[src/rtl/mult_seq_ctrl_pkg.sv]
// Shared encodings for the shift-and-add multiplier sequencer: FSM states
// and the control codes understood by the external Q shift register.
package mult_seq_ctrl_pkg;

    typedef enum logic [1:0] {
        IDLE = 2'd0,
        RUN  = 2'd1,
        DONE = 2'd2
    } state_e;

    // Q shift-register control codes (its ctrl pins).
    localparam logic [1:0] CTRL_HOLD = 2'b00;
    localparam logic [1:0] CTRL_SHR  = 2'b01;
    localparam logic [1:0] CTRL_SHL  = 2'b10;
    localparam logic [1:0] CTRL_LOAD = 2'b11;

endpackage : mult_seq_ctrl_pkg

[src/rtl/mult_seq_ctrl_if.sv]
// Bus between the multiplier sequencer and its environment: start/done
// handshake, operands, product, and the pins of the external Q register.
// master = requester plus Q register side, slave = the sequencer.
interface mult_seq_ctrl_if #(
    parameter int WIDTH = 8
);
    logic                   start;
    logic [WIDTH-1:0]       a_in;
    logic [WIDTH-1:0]       b_in;
    logic [WIDTH-1:0]       q_in;
    logic [1:0]             q_ctrl;
    logic                   q_sinr;
    logic                   q_sinl;
    logic [WIDTH-1:0]       q_data;
    logic                   busy;
    logic                   done;
    logic [2*WIDTH-1:0]     product;

    modport master (
        output start, a_in, b_in, q_in,
        input  q_ctrl, q_sinr, q_sinl, q_data, busy, done, product
    );

    modport slave (
        input  start, a_in, b_in, q_in,
        output q_ctrl, q_sinr, q_sinl, q_data, busy, done, product
    );
endinterface : mult_seq_ctrl_if

[src/rtl/mult_seq_ctrl_add_step.sv]
// One add step of the shift-and-add multiplier: adds the multiplicand to
// the high product half when the current multiplier bit is set. The extra
// MSB keeps the carry so it shifts back into A without overflow.
module mult_add_step #(
    parameter int WIDTH = 8
) (
    input  logic [WIDTH-1:0] acc_i,
    input  logic [WIDTH-1:0] mcand_i,
    input  logic             add_en_i,
    output logic [WIDTH:0]   sum_o
);
    // Conditional (WIDTH+1)-bit add.
    always_comb begin
        if (add_en_i) begin
            sum_o = {1'b0, acc_i} + {1'b0, mcand_i};
        end else begin
            sum_o = {1'b0, acc_i};
        end
    end
endmodule : mult_add_step

[src/rtl/mult_seq_ctrl.sv]
// Sequencer and accumulator for the 8-bit shift-and-add multiplier.
// Holds the multiplicand (M) and the high product half (A), and steers the
// external Q shift register: load the multiplier, then one add-and-shift-
// right per clock for WIDTH clocks. Product is {A, Q}.
module mult_seq_ctrl
    import mult_seq_ctrl_pkg::*;
#(
    parameter int WIDTH = 8,   // must equal the Q register width (8)
    parameter int CNT_W = 4    // 2**CNT_W must exceed WIDTH
) (
    input  logic           clk,
    input  logic           rst,
    mult_seq_ctrl_if.slave bus
);
    state_e             state_q, state_d;
    logic [WIDTH-1:0]   a_q, a_d;
    logic [WIDTH-1:0]   m_q, m_d;
    logic [CNT_W-1:0]   cnt_q, cnt_d;
    logic [WIDTH:0]     sum;
    logic [1:0]         q_ctrl;
    logic               q_sinr;
    logic               busy;
    logic               done;

    mult_add_step #(.WIDTH(WIDTH)) u_add_step (
        .acc_i    (a_q),
        .mcand_i  (m_q),
        .add_en_i (bus.q_in[0]),
        .sum_o    (sum)
    );

    // State, accumulator, multiplicand and iteration count registers.
    always_ff @(posedge clk) begin
        if (!rst) begin
            state_q <= IDLE;
            a_q     <= '0;
            m_q     <= '0;
            cnt_q   <= '0;
        end else begin
            // NOTE: non-blocking assignments so every register samples the
            // pre-edge values, regardless of statement order.
            state_q <= state_d;
            a_q     <= a_d;
            m_q     <= m_d;
            cnt_q   <= cnt_d;
        end
    end

    // Next-state logic and Q-register steering.
    always_comb begin
        // NOTE: every output gets a default first, so no path through the
        // case statement can leave one unassigned and infer a latch.
        state_d = state_q;
        a_d     = a_q;
        m_d     = m_q;
        cnt_d   = cnt_q;
        q_ctrl  = CTRL_HOLD;
        q_sinr  = 1'b0;
        busy    = 1'b0;
        done    = 1'b0;

        case (state_q)
            IDLE: begin
                if (bus.start) begin
                    q_ctrl  = CTRL_LOAD;
                    busy    = 1'b1;
                    m_d     = bus.a_in;
                    a_d     = '0;
                    cnt_d   = '0;
                    state_d = RUN;
                end
            end
            RUN: begin
                q_ctrl = CTRL_SHR;
                q_sinr = sum[0];
                busy   = 1'b1;
                a_d    = sum[WIDTH:1];
                cnt_d  = cnt_q + 1'b1;
                if (cnt_q == CNT_W'(WIDTH - 1)) begin
                    state_d = DONE;
                end
            end
            DONE: begin
                done    = 1'b1;
                state_d = IDLE;
            end
            default: begin
                state_d = IDLE;
            end
        endcase
    end

    assign bus.q_ctrl  = q_ctrl;
    assign bus.q_sinr  = q_sinr;
    assign bus.q_sinl  = 1'b0;
    assign bus.q_data  = bus.b_in;
    assign bus.busy    = busy;
    assign bus.done    = done;
    assign bus.product = {a_q, bus.q_in};

endmodule : mult_seq_ctrl

[src/flat_wrapper.sv]
// flat-port wrapper written by rule: the top's interface ports become plain ports
module mult_seq_ctrl_flat import mult_seq_ctrl_pkg::*;
#(
    parameter int WIDTH = 8,                                         
    parameter int CNT_W = 4                                 
)
  (clk, rst, bus_start, bus_a_in, bus_b_in, bus_q_in, bus_q_ctrl, bus_q_sinr, bus_q_sinl, bus_q_data, bus_busy, bus_done, bus_product);
  mult_seq_ctrl_if #(.WIDTH(WIDTH)) bus_i ();
  input  logic clk;
  input  logic rst;
  input wire logic [$bits(bus_i.start)-1:0] bus_start;
  input wire logic [$bits(bus_i.a_in)-1:0] bus_a_in;
  input wire logic [$bits(bus_i.b_in)-1:0] bus_b_in;
  input wire logic [$bits(bus_i.q_in)-1:0] bus_q_in;
  output wire logic [$bits(bus_i.q_ctrl)-1:0] bus_q_ctrl;
  output wire logic [$bits(bus_i.q_sinr)-1:0] bus_q_sinr;
  output wire logic [$bits(bus_i.q_sinl)-1:0] bus_q_sinl;
  output wire logic [$bits(bus_i.q_data)-1:0] bus_q_data;
  output wire logic [$bits(bus_i.busy)-1:0] bus_busy;
  output wire logic [$bits(bus_i.done)-1:0] bus_done;
  output wire logic [$bits(bus_i.product)-1:0] bus_product;
  assign bus_i.start = bus_start;
  assign bus_i.a_in = bus_a_in;
  assign bus_i.b_in = bus_b_in;
  assign bus_i.q_in = bus_q_in;
  assign bus_q_ctrl = bus_i.q_ctrl;
  assign bus_q_sinr = bus_i.q_sinr;
  assign bus_q_sinl = bus_i.q_sinl;
  assign bus_q_data = bus_i.q_data;
  assign bus_busy = bus_i.busy;
  assign bus_done = bus_i.done;
  assign bus_product = bus_i.product;
  mult_seq_ctrl #(.WIDTH(WIDTH), .CNT_W(CNT_W)) u_core (.clk(clk), .rst(rst), .bus(bus_i));
endmodule
[config.mk]
export PLATFORM = ihp-sg13g2
export DESIGN_NAME = mult_seq_ctrl_flat
export DESIGN_NICKNAME = d
export VERILOG_FILES = /design/src/rtl/mult_seq_ctrl_pkg.sv /design/src/rtl/mult_seq_ctrl_if.sv /design/src/rtl/mult_seq_ctrl_add_step.sv /design/src/rtl/mult_seq_ctrl.sv /design/src/flat_wrapper.sv
export SDC_FILE = /design/constraint.sdc
export NUM_CORES = 1
export LEC_CHECK = 0
export BUFFER_PORTS_ARGS = -buffer_cell sg13g2_buf_4
export CELL_PAD_IN_SITES_DETAIL_PLACEMENT = 1
export CELL_PAD_IN_SITES_GLOBAL_PLACEMENT = 1
export CORE_AREA = 17 17 124 85
export DETAILED_ROUTE_END_ITERATION = 7
export DIE_AREA = 0 0 141 102
export MAX_ROUTING_LAYER = Metal4
export PLACE_DENSITY = 0.85
export SETUP_SLACK_MARGIN = 0.5
export SLEW_MARGIN = 0
export SYNTH_ARGS = -nofsm -noshare
export SYNTH_HDL_FRONTEND = slang
export SYNTH_SLANG_ARGS = --single-unit
[constraint.sdc]
create_clock -name clk -period 1.86 [get_ports clk]
set_clock_uncertainty 0.15 [all_clocks]
set_input_delay 0.186 -clock clk [delete_from_list [all_inputs] [get_ports clk]]
set_output_delay 0.186 -clock clk [all_outputs]
set_load 0.01 [all_outputs]
==> impl_metrics.env, run 1 <==
export IMPL_status="completed"
export IMPL_holdBufCountCts=0
export IMPL_wl_metal4_um=107
export IMPL_vias_per_cell=5.73
export IMPL_n_tap_cell=0
export IMPL_io_buffer_count=25
export IMPL_grt_usage_pct=7.69
export IMPL_slew_headroom_pct=92.3
export IMPL_stdcell_count=236
export IMPL_final_setup_tns_ps=0
export IMPL_cts_root_buf="buf_4"
export IMPL_wire_per_inst_um=23.7
export IMPL_final_hold_viol_count=0
export IMPL_start_util_pct=36.8
export IMPL_path_cells="a22oi_1 > or4_1 > a221oi_1 > nor3_2 > buf_1 > mux2_1 > xor2_1 > o21ai_1"
export IMPL_grt_ovfl_total=0
export IMPL_endpoint_kind="register"
export IMPL_cts_buffers=5
export IMPL_syn_area_per_cell_um2=14.1
export IMPL_cts_tree="done"
export IMPL_dieArea_um2=14400
export IMPL_wl_um=5600
export IMPL_dieWidth_um=141
export IMPL_fanout_violations=0
export IMPL_wl_metal2_um=2890
export IMPL_ioPinCount=57
export IMPL_required_ps=1770
export IMPL_synth_top_area_share_pct=42.8
export IMPL_placedCellCount=209
export IMPL_hpwl_um=4110
export IMPL_final_nets=262
export IMPL_antenna_found_initial=0
export IMPL_worstSetupPathType="reg2reg"
export IMPL_synth_most_common_cell="nand2_1"
export IMPL_rows=17
export IMPL_ys_top_cells_by_area="dfrbpq_1 43%, nand2_1 6.9%, buf_1 6.6%, a21oi_1 4.3%, xnor2_1 4.0%"
export IMPL_dp_worst_setup_slack_ps=371
export IMPL_cp_slowest_cell="or4_1"
export IMPL_ant_nets=0
export IMPL_ys_seq_elements=22
export IMPL_hold_slack_ps=11.8
export IMPL_synthCells=179
export IMPL_placed_cell_area_um2=2920
export IMPL_ir_drop_v=0.00258
export IMPL_die_y_um=102
export IMPL_synth_top_area_cell="dfrbpq_1"
export IMPL_crit_arrival_ps=1450
export IMPL_drt_iter0_markers=85
export IMPL_power_leakage_nw=223
export IMPL_final_cell_area_um2=3180
export IMPL_insertion_delay_ps=190
export IMPL_yosys_top_cells_count="24 x nand2_1, 23 x buf_1, 22 x dfrbpq_1"
export IMPL_max_freq_ghz=0.648
export IMPL_syn_area_um2=2520
export IMPL_first_pass_iters=4
export IMPL_worst_slack_ps=318
export IMPL_setup_viol=0
export IMPL_dominantRegCellSynth="dfrbpq_1"
export IMPL_diodes=0
export IMPL_fin_crit_ps=1540
export IMPL_clk_pin_slew_ps=50
export IMPL_slew_violations=0
export IMPL_ys_warn_count=1
export IMPL_worst_pin_slew_ps=193
export IMPL_drive_above_1_share_pct=19.9
export IMPL_ys_types=30
export IMPL_worst_setup_path_start_kind="register"
export IMPL_pwr_density_cell_nw_per_um2=313
export IMPL_hp_class="in2reg"
export IMPL_syn_to_final_growth_pct=26.2
export IMPL_cp_max_fo=4
export IMPL_critPathMaxStageDelay_ps=240
export IMPL_grt_pass1_vias=1464
export IMPL_drc=0
export IMPL_grt_pass1_wl_um=9060
export IMPL_grt_max_degree=9
export IMPL_yosysSeqAreaShare_pct=42.8
export IMPL_metal3_length_um=2600
export IMPL_core_area_um2=6850
export IMPL_clockBufferDepth=2
export IMPL_cts_sinks=22
export IMPL_htreeDepth=2
export IMPL_period_share_pct=82.9
export IMPL_vias=1352
export IMPL_max_cap_violations=0
export IMPL_gp_congestion=0.609
export IMPL_rsz0062_at_grt="true"
==> power by group <==
part	switching, W	internal [W]	total [W]
registers	0.0000121	0.000659	0.000671
logic	0.0000540	0.0000465	0.000101
clock network	0.000114	0.000109	0.000223
==> placed cells by master (no fill, tap or decap), types with 2 or more instances in the layout <==
master | Yosys | routed
o21ai_1 | 11 | 11
buf_2 | 0 | 3
a221oi_1 | 3 | 3
xnor2_1 | 7 | 7
or2_1 | 2 | 2
and2_1 | 3 | 3
buf_1 | 23 | 24
nor2_2 | 1 | 2
inv_1 | 9 | 11
nor3_1 | 6 | 6
nand2_1 | 24 | 24
or4_1 | 2 | 2
nor3_2 | 2 | 2
nand2b_1 | 9 | 9
dfrbpq_1 | 22 | 15
buf_4 | 0 | 30
a22oi_1 | 8 | 8
a21oi_1 | 12 | 11
nor2_1 | 11 | 10
xor2_1 | 5 | 5
tiehi | 1 | 22
nand3_1 | 7 | 7
dfrbpq_2 | 0 | 7
==> metal layers <==
layer	track usage, %	part of all wire, %	up-vias
Metal5	-	0	-
Metal2	13.0	52	626
Metal1	-	-	698
Metal3	9.51	46	28
Metal4	0.0636	1.9	0
==> worst paths after layout <==
path                        to             from  cells past startpoint  slack (ps)
max              u_core.a_q[5]    u_core.a_q[1]                      8         320
min              u_core.m_q[6]      bus_a_in[6]                      3          10
min reg2reg  u_core.state_q[1]  u_core.cnt_q[3]                      1         150
max reg2reg      u_core.a_q[5]    u_core.a_q[1]                      8         320
==> final cells by class <==
type / instances / area, µm²
fill: 497 / 3670
multi-input combinational: 123 / 1220
sequential: 22 / 1090
timing repair buffer: 51 / 557
tie: 23 / 167
clock buffer: 6 / 79.8
inverter: 9 / 49.0
clock inverter: 2 / 10.9
==> what timing repair did <==
action,CTS,global route
endpoints found under the setup margin,9,7
setup buffers,17,2
gates resized for setup,7,1
gates cloned,0,0
pin swaps,9,4
==> sequential cells by signal (all words and copies together), names as in the netlist <==
register,count
u_core.cnt_q,4
u_core.state_q,2
u_core.m_q,8
u_core.a_q,8
==> worst max-delay path, delay by kind of cell (launching register included) <==
family	cells	cell delay, ps
xor gates and xnor gates	1	100
muxes	1	140
AOI/OAI and AO/OA	3	400
DFF	1	210
and+or+nand+nor	2	320
buffers and inverters	1	90
==> stage by stage <==
stage | total power, W | utilization, %
global route | 0.00104 | 46.4
detailed placement | 0.000771 | 42.7
floorplan | 0.000739 | -
CTS | 0.00100 | 46.2
global placement | 0.000768 | 42.7
finish | 0.000994 | 46.4
==> cells by family after synthesis <==
group | after synthesis | share of synthesized area [%]
AND/OR/NAND/NOR | 75 | 26.4
AO/OA/AOI/OAI | 35 | 14.0
buffers and inverters | 32 | 8.57
flip-flops | 22 | 42.8
XOR/XNOR | 12 | 6.92
other | 2 | 0.576
multiplexers | 1 | 0.721
Power figures use the tool's default switching activity.
==> run 2, diff against run 1 <==
--- a/config.mk
+++ b/config.mk
@@ -5,14 +5,15 @@
 export SDC_FILE = /design/constraint.sdc
 export NUM_CORES = 1
 export LEC_CHECK = 0
+export ABC_AREA = 1
 export BUFFER_PORTS_ARGS = -buffer_cell sg13g2_buf_4
 export CELL_PAD_IN_SITES_DETAIL_PLACEMENT = 1
 export CELL_PAD_IN_SITES_GLOBAL_PLACEMENT = 1
-export CORE_AREA = 17 17 124 85
+export CORE_AREA = 17 17 128 87
 export DETAILED_ROUTE_END_ITERATION = 7
-export DIE_AREA = 0 0 141 102
+export DIE_AREA = 0 0 145 104
 export MAX_ROUTING_LAYER = Metal4
-export PLACE_DENSITY = 0.85
+export PLACE_DENSITY = 0.82
 export SETUP_SLACK_MARGIN = 0.5
 export SLEW_MARGIN = 0
 export SYNTH_ARGS = -nofsm -noshare
==> constraint.sdc (replaced) <==
create_clock -name clk -period 1.3 [get_ports clk]
set_clock_uncertainty 0.15 [all_clocks]
set_input_delay 0.13 -clock clk [delete_from_list [all_inputs] [get_ports clk]]
set_output_delay 0.13 -clock clk [all_outputs]
set_load 0.01 [all_outputs]
==> impl_metrics.env, run 2 <==
export IMPL_status="finished, violations left"
export IMPL_failed_checks="hold timing, setup timing"
export IMPL_yosys_top_cells_count="22 x dfrbpq_1, 21 x buf_1, 19 x a21oi_1, 19 x inv_1, 19 x nand2_1"
export IMPL_htreeDepth=2
export IMPL_slew_headroom_pct=91.3
export IMPL_grt_max_degree=9
export IMPL_wire_per_inst_um=23.1
export IMPL_placedCellCount=220
export IMPL_core_area_um2=7510
export IMPL_cts_buffers=5
export IMPL_worstRegToRegCells=16
export IMPL_io_buffer_count=25
export IMPL_insertion_delay_ps=200
export IMPL_synthCells=176
export IMPL_drc=0
export IMPL_layout_common_cells="22 x tiehi, 21 x buf_4, 21 x buf_1"
export IMPL_ant_nets=0
export IMPL_wl_metal4_um=60
export IMPL_power_internal_w=0.00133
export IMPL_vias=1304
export IMPL_metal3_length_um=2530
export IMPL_synth_comb_area_leader="simple AND/OR/NAND/NOR gates"
export IMPL_drive_above_1_share_pct=40.5
export IMPL_synth_xor_area_share_pct=6.53
export IMPL_clockBufferDepth=2
export IMPL_hpwl_um=3940
export IMPL_grt_usage_pct=7.91
export IMPL_grt_pass1_wl_um=9410
export IMPL_syn_to_final_growth_pct=60.8
export IMPL_cts_sinks=22
export IMPL_p_sw_w=0.000332
export IMPL_pwr_density_cell_nw_per_um2=423
export IMPL_fin_crit_ps=1370
export IMPL_syn_area_per_cell_um2=13.9
export IMPL_min_path_cells=3
export IMPL_antenna_found_initial=0
export IMPL_hold_slack_ps=-42.0
export IMPL_final_hold_viol_count=4
export IMPL_worst_pin_slew_ps=218
export IMPL_p_sw_share_pct=20.0
export IMPL_worst_setup_path_start_kind="register"
export IMPL_synth_top_area_cell="dfrbpq_1"
export IMPL_ys_types=23
export IMPL_period_share_pct=105
export IMPL_yosysSeqAreaShare_pct=44.1
export IMPL_fanout_violations=0
export IMPL_max_freq_ghz=0.729
export IMPL_drt_iter0_markers=47
export IMPL_ioPinCount=57
export IMPL_p_seq_share_pct=59.1
export IMPL_final_setup_tns_ps=-194
export IMPL_placed_cell_area_um2=2960
export IMPL_rows=18
export IMPL_cts_tree="done"
export IMPL_nFillCells=516
export IMPL_max_cap_violations=0
export IMPL_dieWidth_um=145
export IMPL_wl_um=5990
export IMPL_final_nets=285
export IMPL_ys_top_cells_by_area="dfrbpq_1 44%, a21oi_1 7.0%, o21ai_1 6.7%, buf_1 6.2%, nand2_1 5.6%"
export IMPL_cts_root_buf="buf_4"
export IMPL_power_frac_clock_pct=19.4
export IMPL_worst_slack_ps=-71.0
export IMPL_ys_warn_count=1
export IMPL_required_ps=1230
export IMPL_reg_largest_list="u_core.a_q (8), u_core.m_q (8), u_core.cnt_q (4)"
export IMPL_slew_violations=0
export IMPL_grt_pass1_vias=1410
export IMPL_rsz0062_at_grt="true"
export IMPL_clk_pin_slew_ps=50
export IMPL_vias_per_cell=5.03
export IMPL_crit_arrival_ps=1300
export IMPL_gp_congestion=0.587
export IMPL_final_cell_area_um2=3930
export IMPL_synth_compound_area_share_pct=17.9
export IMPL_n_tap_cell=0
export IMPL_mostFrequentLayoutCell="tiehi"
export IMPL_ir_drop_v=0.00375
export IMPL_wl_metal2_um=3390
export IMPL_worstSetupPathType="reg2reg"
export IMPL_synthSimpleGateAreaFrac_pct=18.7
export IMPL_first_pass_iters=4
export IMPL_dominantRegCellSynth="dfrbpq_1"
export IMPL_stdcell_count=259
export IMPL_setup_viol=4
export IMPL_start_util_pct=32.6
export IMPL_endpoint_kind="register"
export IMPL_ys_seq_elements=22
export IMPL_diodes=0
export IMPL_cp_max_fo=2
export IMPL_dieArea_um2=15100
export IMPL_holdBufCountCts=8
export IMPL_synth_most_common_cell="dfrbpq_1"
export IMPL_syn_area_um2=2450
export IMPL_muxShareOfSynthArea_pct=0
export IMPL_power_frac_comb_pct=21.5
export IMPL_die_y_um=104
export IMPL_hp_class="in2reg"
export IMPL_power_leakage_nw=234
export IMPL_synth_top_area_share_pct=44.1
export IMPL_grt_ovfl_total=0
==> run 2: changes by cell type in the layout (fill, tap and decap cells not counted), moves of 7 or more <==
cell	previous run	this run
a22oi_1	8	1
buf_16	0	7
buf_4	30	21
nand2_2	0	17
o21ai_1	11	18
dlygate4sd3_1	0	8
buf_8	0	17
nand2_1	24	14
nand2b_1	9	2
buf_2	3	10
==> run 2: cells by family (layout without fill, tap and decap cells) <==
| kind of cell | Yosys count | count (layout) |
|---|---|---|
| xor+xnor | 11 | 11 |
| other cells | 2 | 23 |
| compound gates | 45 | 45 |
| flops | 22 | 22 |
| simple gates | 53 | 53 |
| buf+inv | 43 | 105 |
==> run 2: final timing paths <==
| check | start | to | slack (ps) |
|---|---|---|---|
| setup / recovery | u_core.a_q[0] | u_core.a_q[6] | -70 |
| hold / removal | rst | u_core.m_q[6] | -40 |
| setup reg to reg | u_core.a_q[0] | u_core.a_q[6] | -70 |
| hold reg to reg | u_core.cnt_q[0] | u_core.cnt_q[0] | 160 |
==> run 2: area by class of cell <==
type	count	area (µm²)	area share, %
clock buffers	6	79.8	2.03
clock inverters	2	10.9	0.277
inverters	19	122	3.09
multi-input cells	109	1140	28.9
flip-flops and latches	22	1100	28.0
tie cells	23	167	4.24
repair buffers	78	1320	33.5
==> run 2: routing by layer <==
| layer | track usage (%) | part of all wire (%) | up-vias |
|---|---|---|---|
| Metal1 | - | - | 705 |
| Metal2 | 14.6 | 57 | 587 |
| Metal3 | 8.76 | 42 | 12 |
| Metal4 | 0.0953 | 1.0 | 0 |
| Metal5 | - | 0 | - |
==> run 2: critical path, stage by stage (launching register included) <==
cell,delay [ps]
dfrbpq_2,190
nand2_2,60
o21ai_1,110
nand2_1,100
nand2_2,60
nand2_2,50
nand2_2,40
nand2_2,50
nand2_2,40
nand2_2,50
nand2_2,50
nand2_2,60
nand2_2,50
nand2_2,40
nand3_1,50
nand2_2,50
a21oi_2,50
==> run 2: power groups by stage <==
stage          clock network, W  logic, W  registers [W]
6_report               0.000323  0.000358       0.000983
3_3_place_gp                  0  0.000190       0.000988
3_5_place_dp                  0  0.000194       0.000990
4_1_cts                0.000335  0.000314       0.000981
2_1_floorplan                 0  0.000144       0.000989
5_1_grt                0.000364  0.000386       0.000985
==> run 2: what timing repair did <==
| action | 4_1_cts | 5_1_grt |
|---|---|---|
| endpoints found under the hold margin | 8 | 4 |
| setup endpoints to repair | 36 | 35 |
| gates resized for setup | 58 | 26 |
| pin swaps | 9 | 13 |
| setup buffers | 16 | 7 |
==> run 2: through the flow <==
stage	power (W)	setup slack (ps)	utilization [%]
floorplan	0.00113	-4.99	-
global placement	0.00118	-32.8	39.4
detailed placement	0.00118	-83.1	39.4
CTS	0.00163	-78.4	49.1
global route	0.00174	-159	52.4
finish	0.00166	-71.0	52.4
==> run 3, diff against run 2 <==
--- a/config.mk
+++ b/config.mk
@@ -7,13 +7,15 @@
 export LEC_CHECK = 0
 export ABC_AREA = 1
 export BUFFER_PORTS_ARGS = -buffer_cell sg13g2_buf_4
-export CELL_PAD_IN_SITES_DETAIL_PLACEMENT = 1
-export CELL_PAD_IN_SITES_GLOBAL_PLACEMENT = 1
-export CORE_AREA = 17 17 128 87
+export CELL_PAD_IN_SITES_DETAIL_PLACEMENT = 0
+export CELL_PAD_IN_SITES_GLOBAL_PLACEMENT = 2
+export CORE_AREA = 17 17 141 95
 export DETAILED_ROUTE_END_ITERATION = 7
-export DIE_AREA = 0 0 145 104
+export DIE_AREA = 0 0 158 112
+export GPL_ROUTABILITY_DRIVEN = 0
 export MAX_ROUTING_LAYER = Metal4
-export PLACE_DENSITY = 0.82
+export PLACE_DENSITY = 0.83
+export REMOVE_ABC_BUFFERS = 1
 export SETUP_SLACK_MARGIN = 0.5
 export SLEW_MARGIN = 0
 export SYNTH_ARGS = -nofsm -noshare
==> impl_metrics.env, run 3 (synthesized netlist as in run 2, its figures left out) <==
export IMPL_status="finished, violations left"
export IMPL_failed_checks="setup timing"
export IMPL_clockBufferDepth=2
export IMPL_syn_to_final_growth_pct=57.2
export IMPL_hold_end="u_core.cnt_q[1]"
export IMPL_drc=0
export IMPL_max_cap_violations=0
export IMPL_worst_setup_path_start_kind="register"
export IMPL_crit_arrival_ps=1250
export IMPL_metal3_length_um=2680
export IMPL_final_setup_tns_ps=-33.3
export IMPL_drive_above_1_share_pct=33.8
export IMPL_power_internal_w=0.00131
export IMPL_p_seq_share_pct=60.2
export IMPL_ir_drop_v=0.00702
export IMPL_antenna_found_initial=0
export IMPL_wl_um=5410
export IMPL_required_ps=1230
export IMPL_p_sw_share_pct=19.5
export IMPL_clk_pin_slew_ps=50
export IMPL_slew_headroom_pct=92.1
export IMPL_vias=1306
export IMPL_worst_slack_ps=-26.5
export IMPL_first_pass_iters=4
export IMPL_grt_max_degree=9
export IMPL_grt_usage_pct=5.98
export IMPL_power_frac_comb_pct=20.7
export IMPL_mostFrequentLayoutCell="buf_1"
export IMPL_start_util_pct=26.2
export IMPL_setup_viol=2
export IMPL_placedCellCount=222
export IMPL_worstRegToRegCells=16
export IMPL_dieArea_um2=17700
export IMPL_insertion_delay_ps=190
export IMPL_grt_pass1_vias=1403
export IMPL_ant_nets=0
export IMPL_period_share_pct=102
export IMPL_worst_pin_slew_ps=197
export IMPL_cts_sinks=22
export IMPL_cts_buffers=5
export IMPL_io_buffer_count=25
export IMPL_diodes=0
export IMPL_hp_class="in2reg"
export IMPL_fin_crit_ps=1330
export IMPL_reg2reg_slack_ps=-30
export IMPL_power_leakage_nw=375
export IMPL_min_from="rst"
export IMPL_final_nets=290
export IMPL_grt_pass1_wl_um=8570
export IMPL_rows=20
export IMPL_stdcell_count=263
export IMPL_hpwl_um=3860
export IMPL_worstSetupPathType="reg2reg"
export IMPL_final_hold_viol_count=0
export IMPL_core_area_um2=9330
export IMPL_wl_metal4_um=48
export IMPL_p_sw_w=0.000317
export IMPL_layout_common_cells="28 x buf_1, 22 x buf_8, 22 x tiehi"
export IMPL_slew_violations=0
export IMPL_fanout_violations=0
export IMPL_wire_per_inst_um=20.6
export IMPL_rsz0062_at_grt="true"
export IMPL_cp_max_fo=2
export IMPL_htreeDepth=2
export IMPL_max_freq_ghz=0.754
export IMPL_endpoint_kind="register"
export IMPL_wl_metal2_um=2680
export IMPL_grt_ovfl_total=0
export IMPL_ioPinCount=57
export IMPL_power_frac_clock_pct=19.2
export IMPL_die_y_um=112
export IMPL_r2r_start="u_core.m_q[0]"
export IMPL_pwr_density_cell_nw_per_um2=424
export IMPL_min_path_cells=3
export IMPL_dieWidth_um=158
export IMPL_cts_tree="done"
export IMPL_drt_iter0_markers=55
export IMPL_n_tap_cell=0
export IMPL_rr_endpoint="u_core.a_q[6]"
export IMPL_reg_largest_list="u_core.a_q (8), u_core.m_q (8), u_core.cnt_q (4)"
export IMPL_vias_per_cell=4.97
export IMPL_cts_root_buf="buf_4"
## run 3: worst max-delay path by stage
stage                  startpoint       endpoint  slack (ps)  cells after the start
floorplan           u_core.a_q[0]  u_core.a_q[6]         -50                     16
global placement    u_core.m_q[1]  u_core.a_q[6]         -20                     16
detailed placement  u_core.m_q[1]  u_core.a_q[6]         -40                     16
CTS                 u_core.a_q[0]  u_core.a_q[6]         -30                     16
global route        u_core.m_q[0]  u_core.a_q[6]        -160                     16
finish              u_core.m_q[0]  u_core.a_q[6]         -30                     16
## run 3: per-stage QoR
| step | power (W) | utilization, % | setup WS (ps) | hold slack (ps) | instance area [µm²] |
|---|---|---|---|---|---|
| after floorplan | 0.00108 | - | -45.2 | 67.1 | 2400 |
| after detailed placement | 0.00118 | 31.6 | -43.7 | 110 | 2940 |
| after CTS | 0.00159 | 38.9 | -32.0 | 48.2 | 3630 |
| after global placement | 0.00118 | 31.6 | -21.4 | 110 | 2940 |
| final | 0.00163 | 41.2 | -26.5 | 54.3 | 3840 |
| after global routing | 0.00170 | 41.2 | -158 | 50.3 | 3840 |
## run 3: cell type report
cell class	count	area, µm²
tie cells	23	167
inverters	19	114
multi-input cells	109	1100
repair buffers	83	1280
flip-flops and latches	22	1100
fillers	583	5480
clock buffers	5	72.6
clock inverters	2	10.9
## run 3: repair_timing
item,CTS,global route
gates cloned,0,0
endpoints found under the setup margin,35,35
setup buffers,20,5
resized for setup,55,19
pin swaps,9,8
hold buffers,9,0
endpoints found under the hold margin,8,0
## run 3: worst max-delay path: stages, from the launching register on
cell      delay (ps)
dfrbpq_2         190
nand2_2           60
o21ai_1          120
nand2_1           80
nand2_2           50
nand2_2           40
nand2_2           40
nand2_2           50
nand2_2           40
nand2_2           50
nand2_2           50
nand2_2           60
nand2_2           50
nand2_2           40
nand3_1           40
nand2_2           50
a21oi_2           50
## run 3: power groups by stage
stage | clock network, W | registers [W] | logic [W]
after floorplan | 0 | 0.000986 | 0.0000935
after global placement | 0 | 0.000987 | 0.000190
after detailed placement | 0 | 0.000987 | 0.000189
after CTS | 0.000324 | 0.000978 | 0.000292
after global routing | 0.000353 | 0.000983 | 0.000367
final | 0.000312 | 0.000981 | 0.000337
## run 3: metal layers
layer	vias to the layer above	part of all wire, %	track usage (%)
Metal5	-	0	-
Metal4	0	0.89	0
Metal3	16	50	8.09
Metal2	568	50	9.25
Metal1	722	-	-
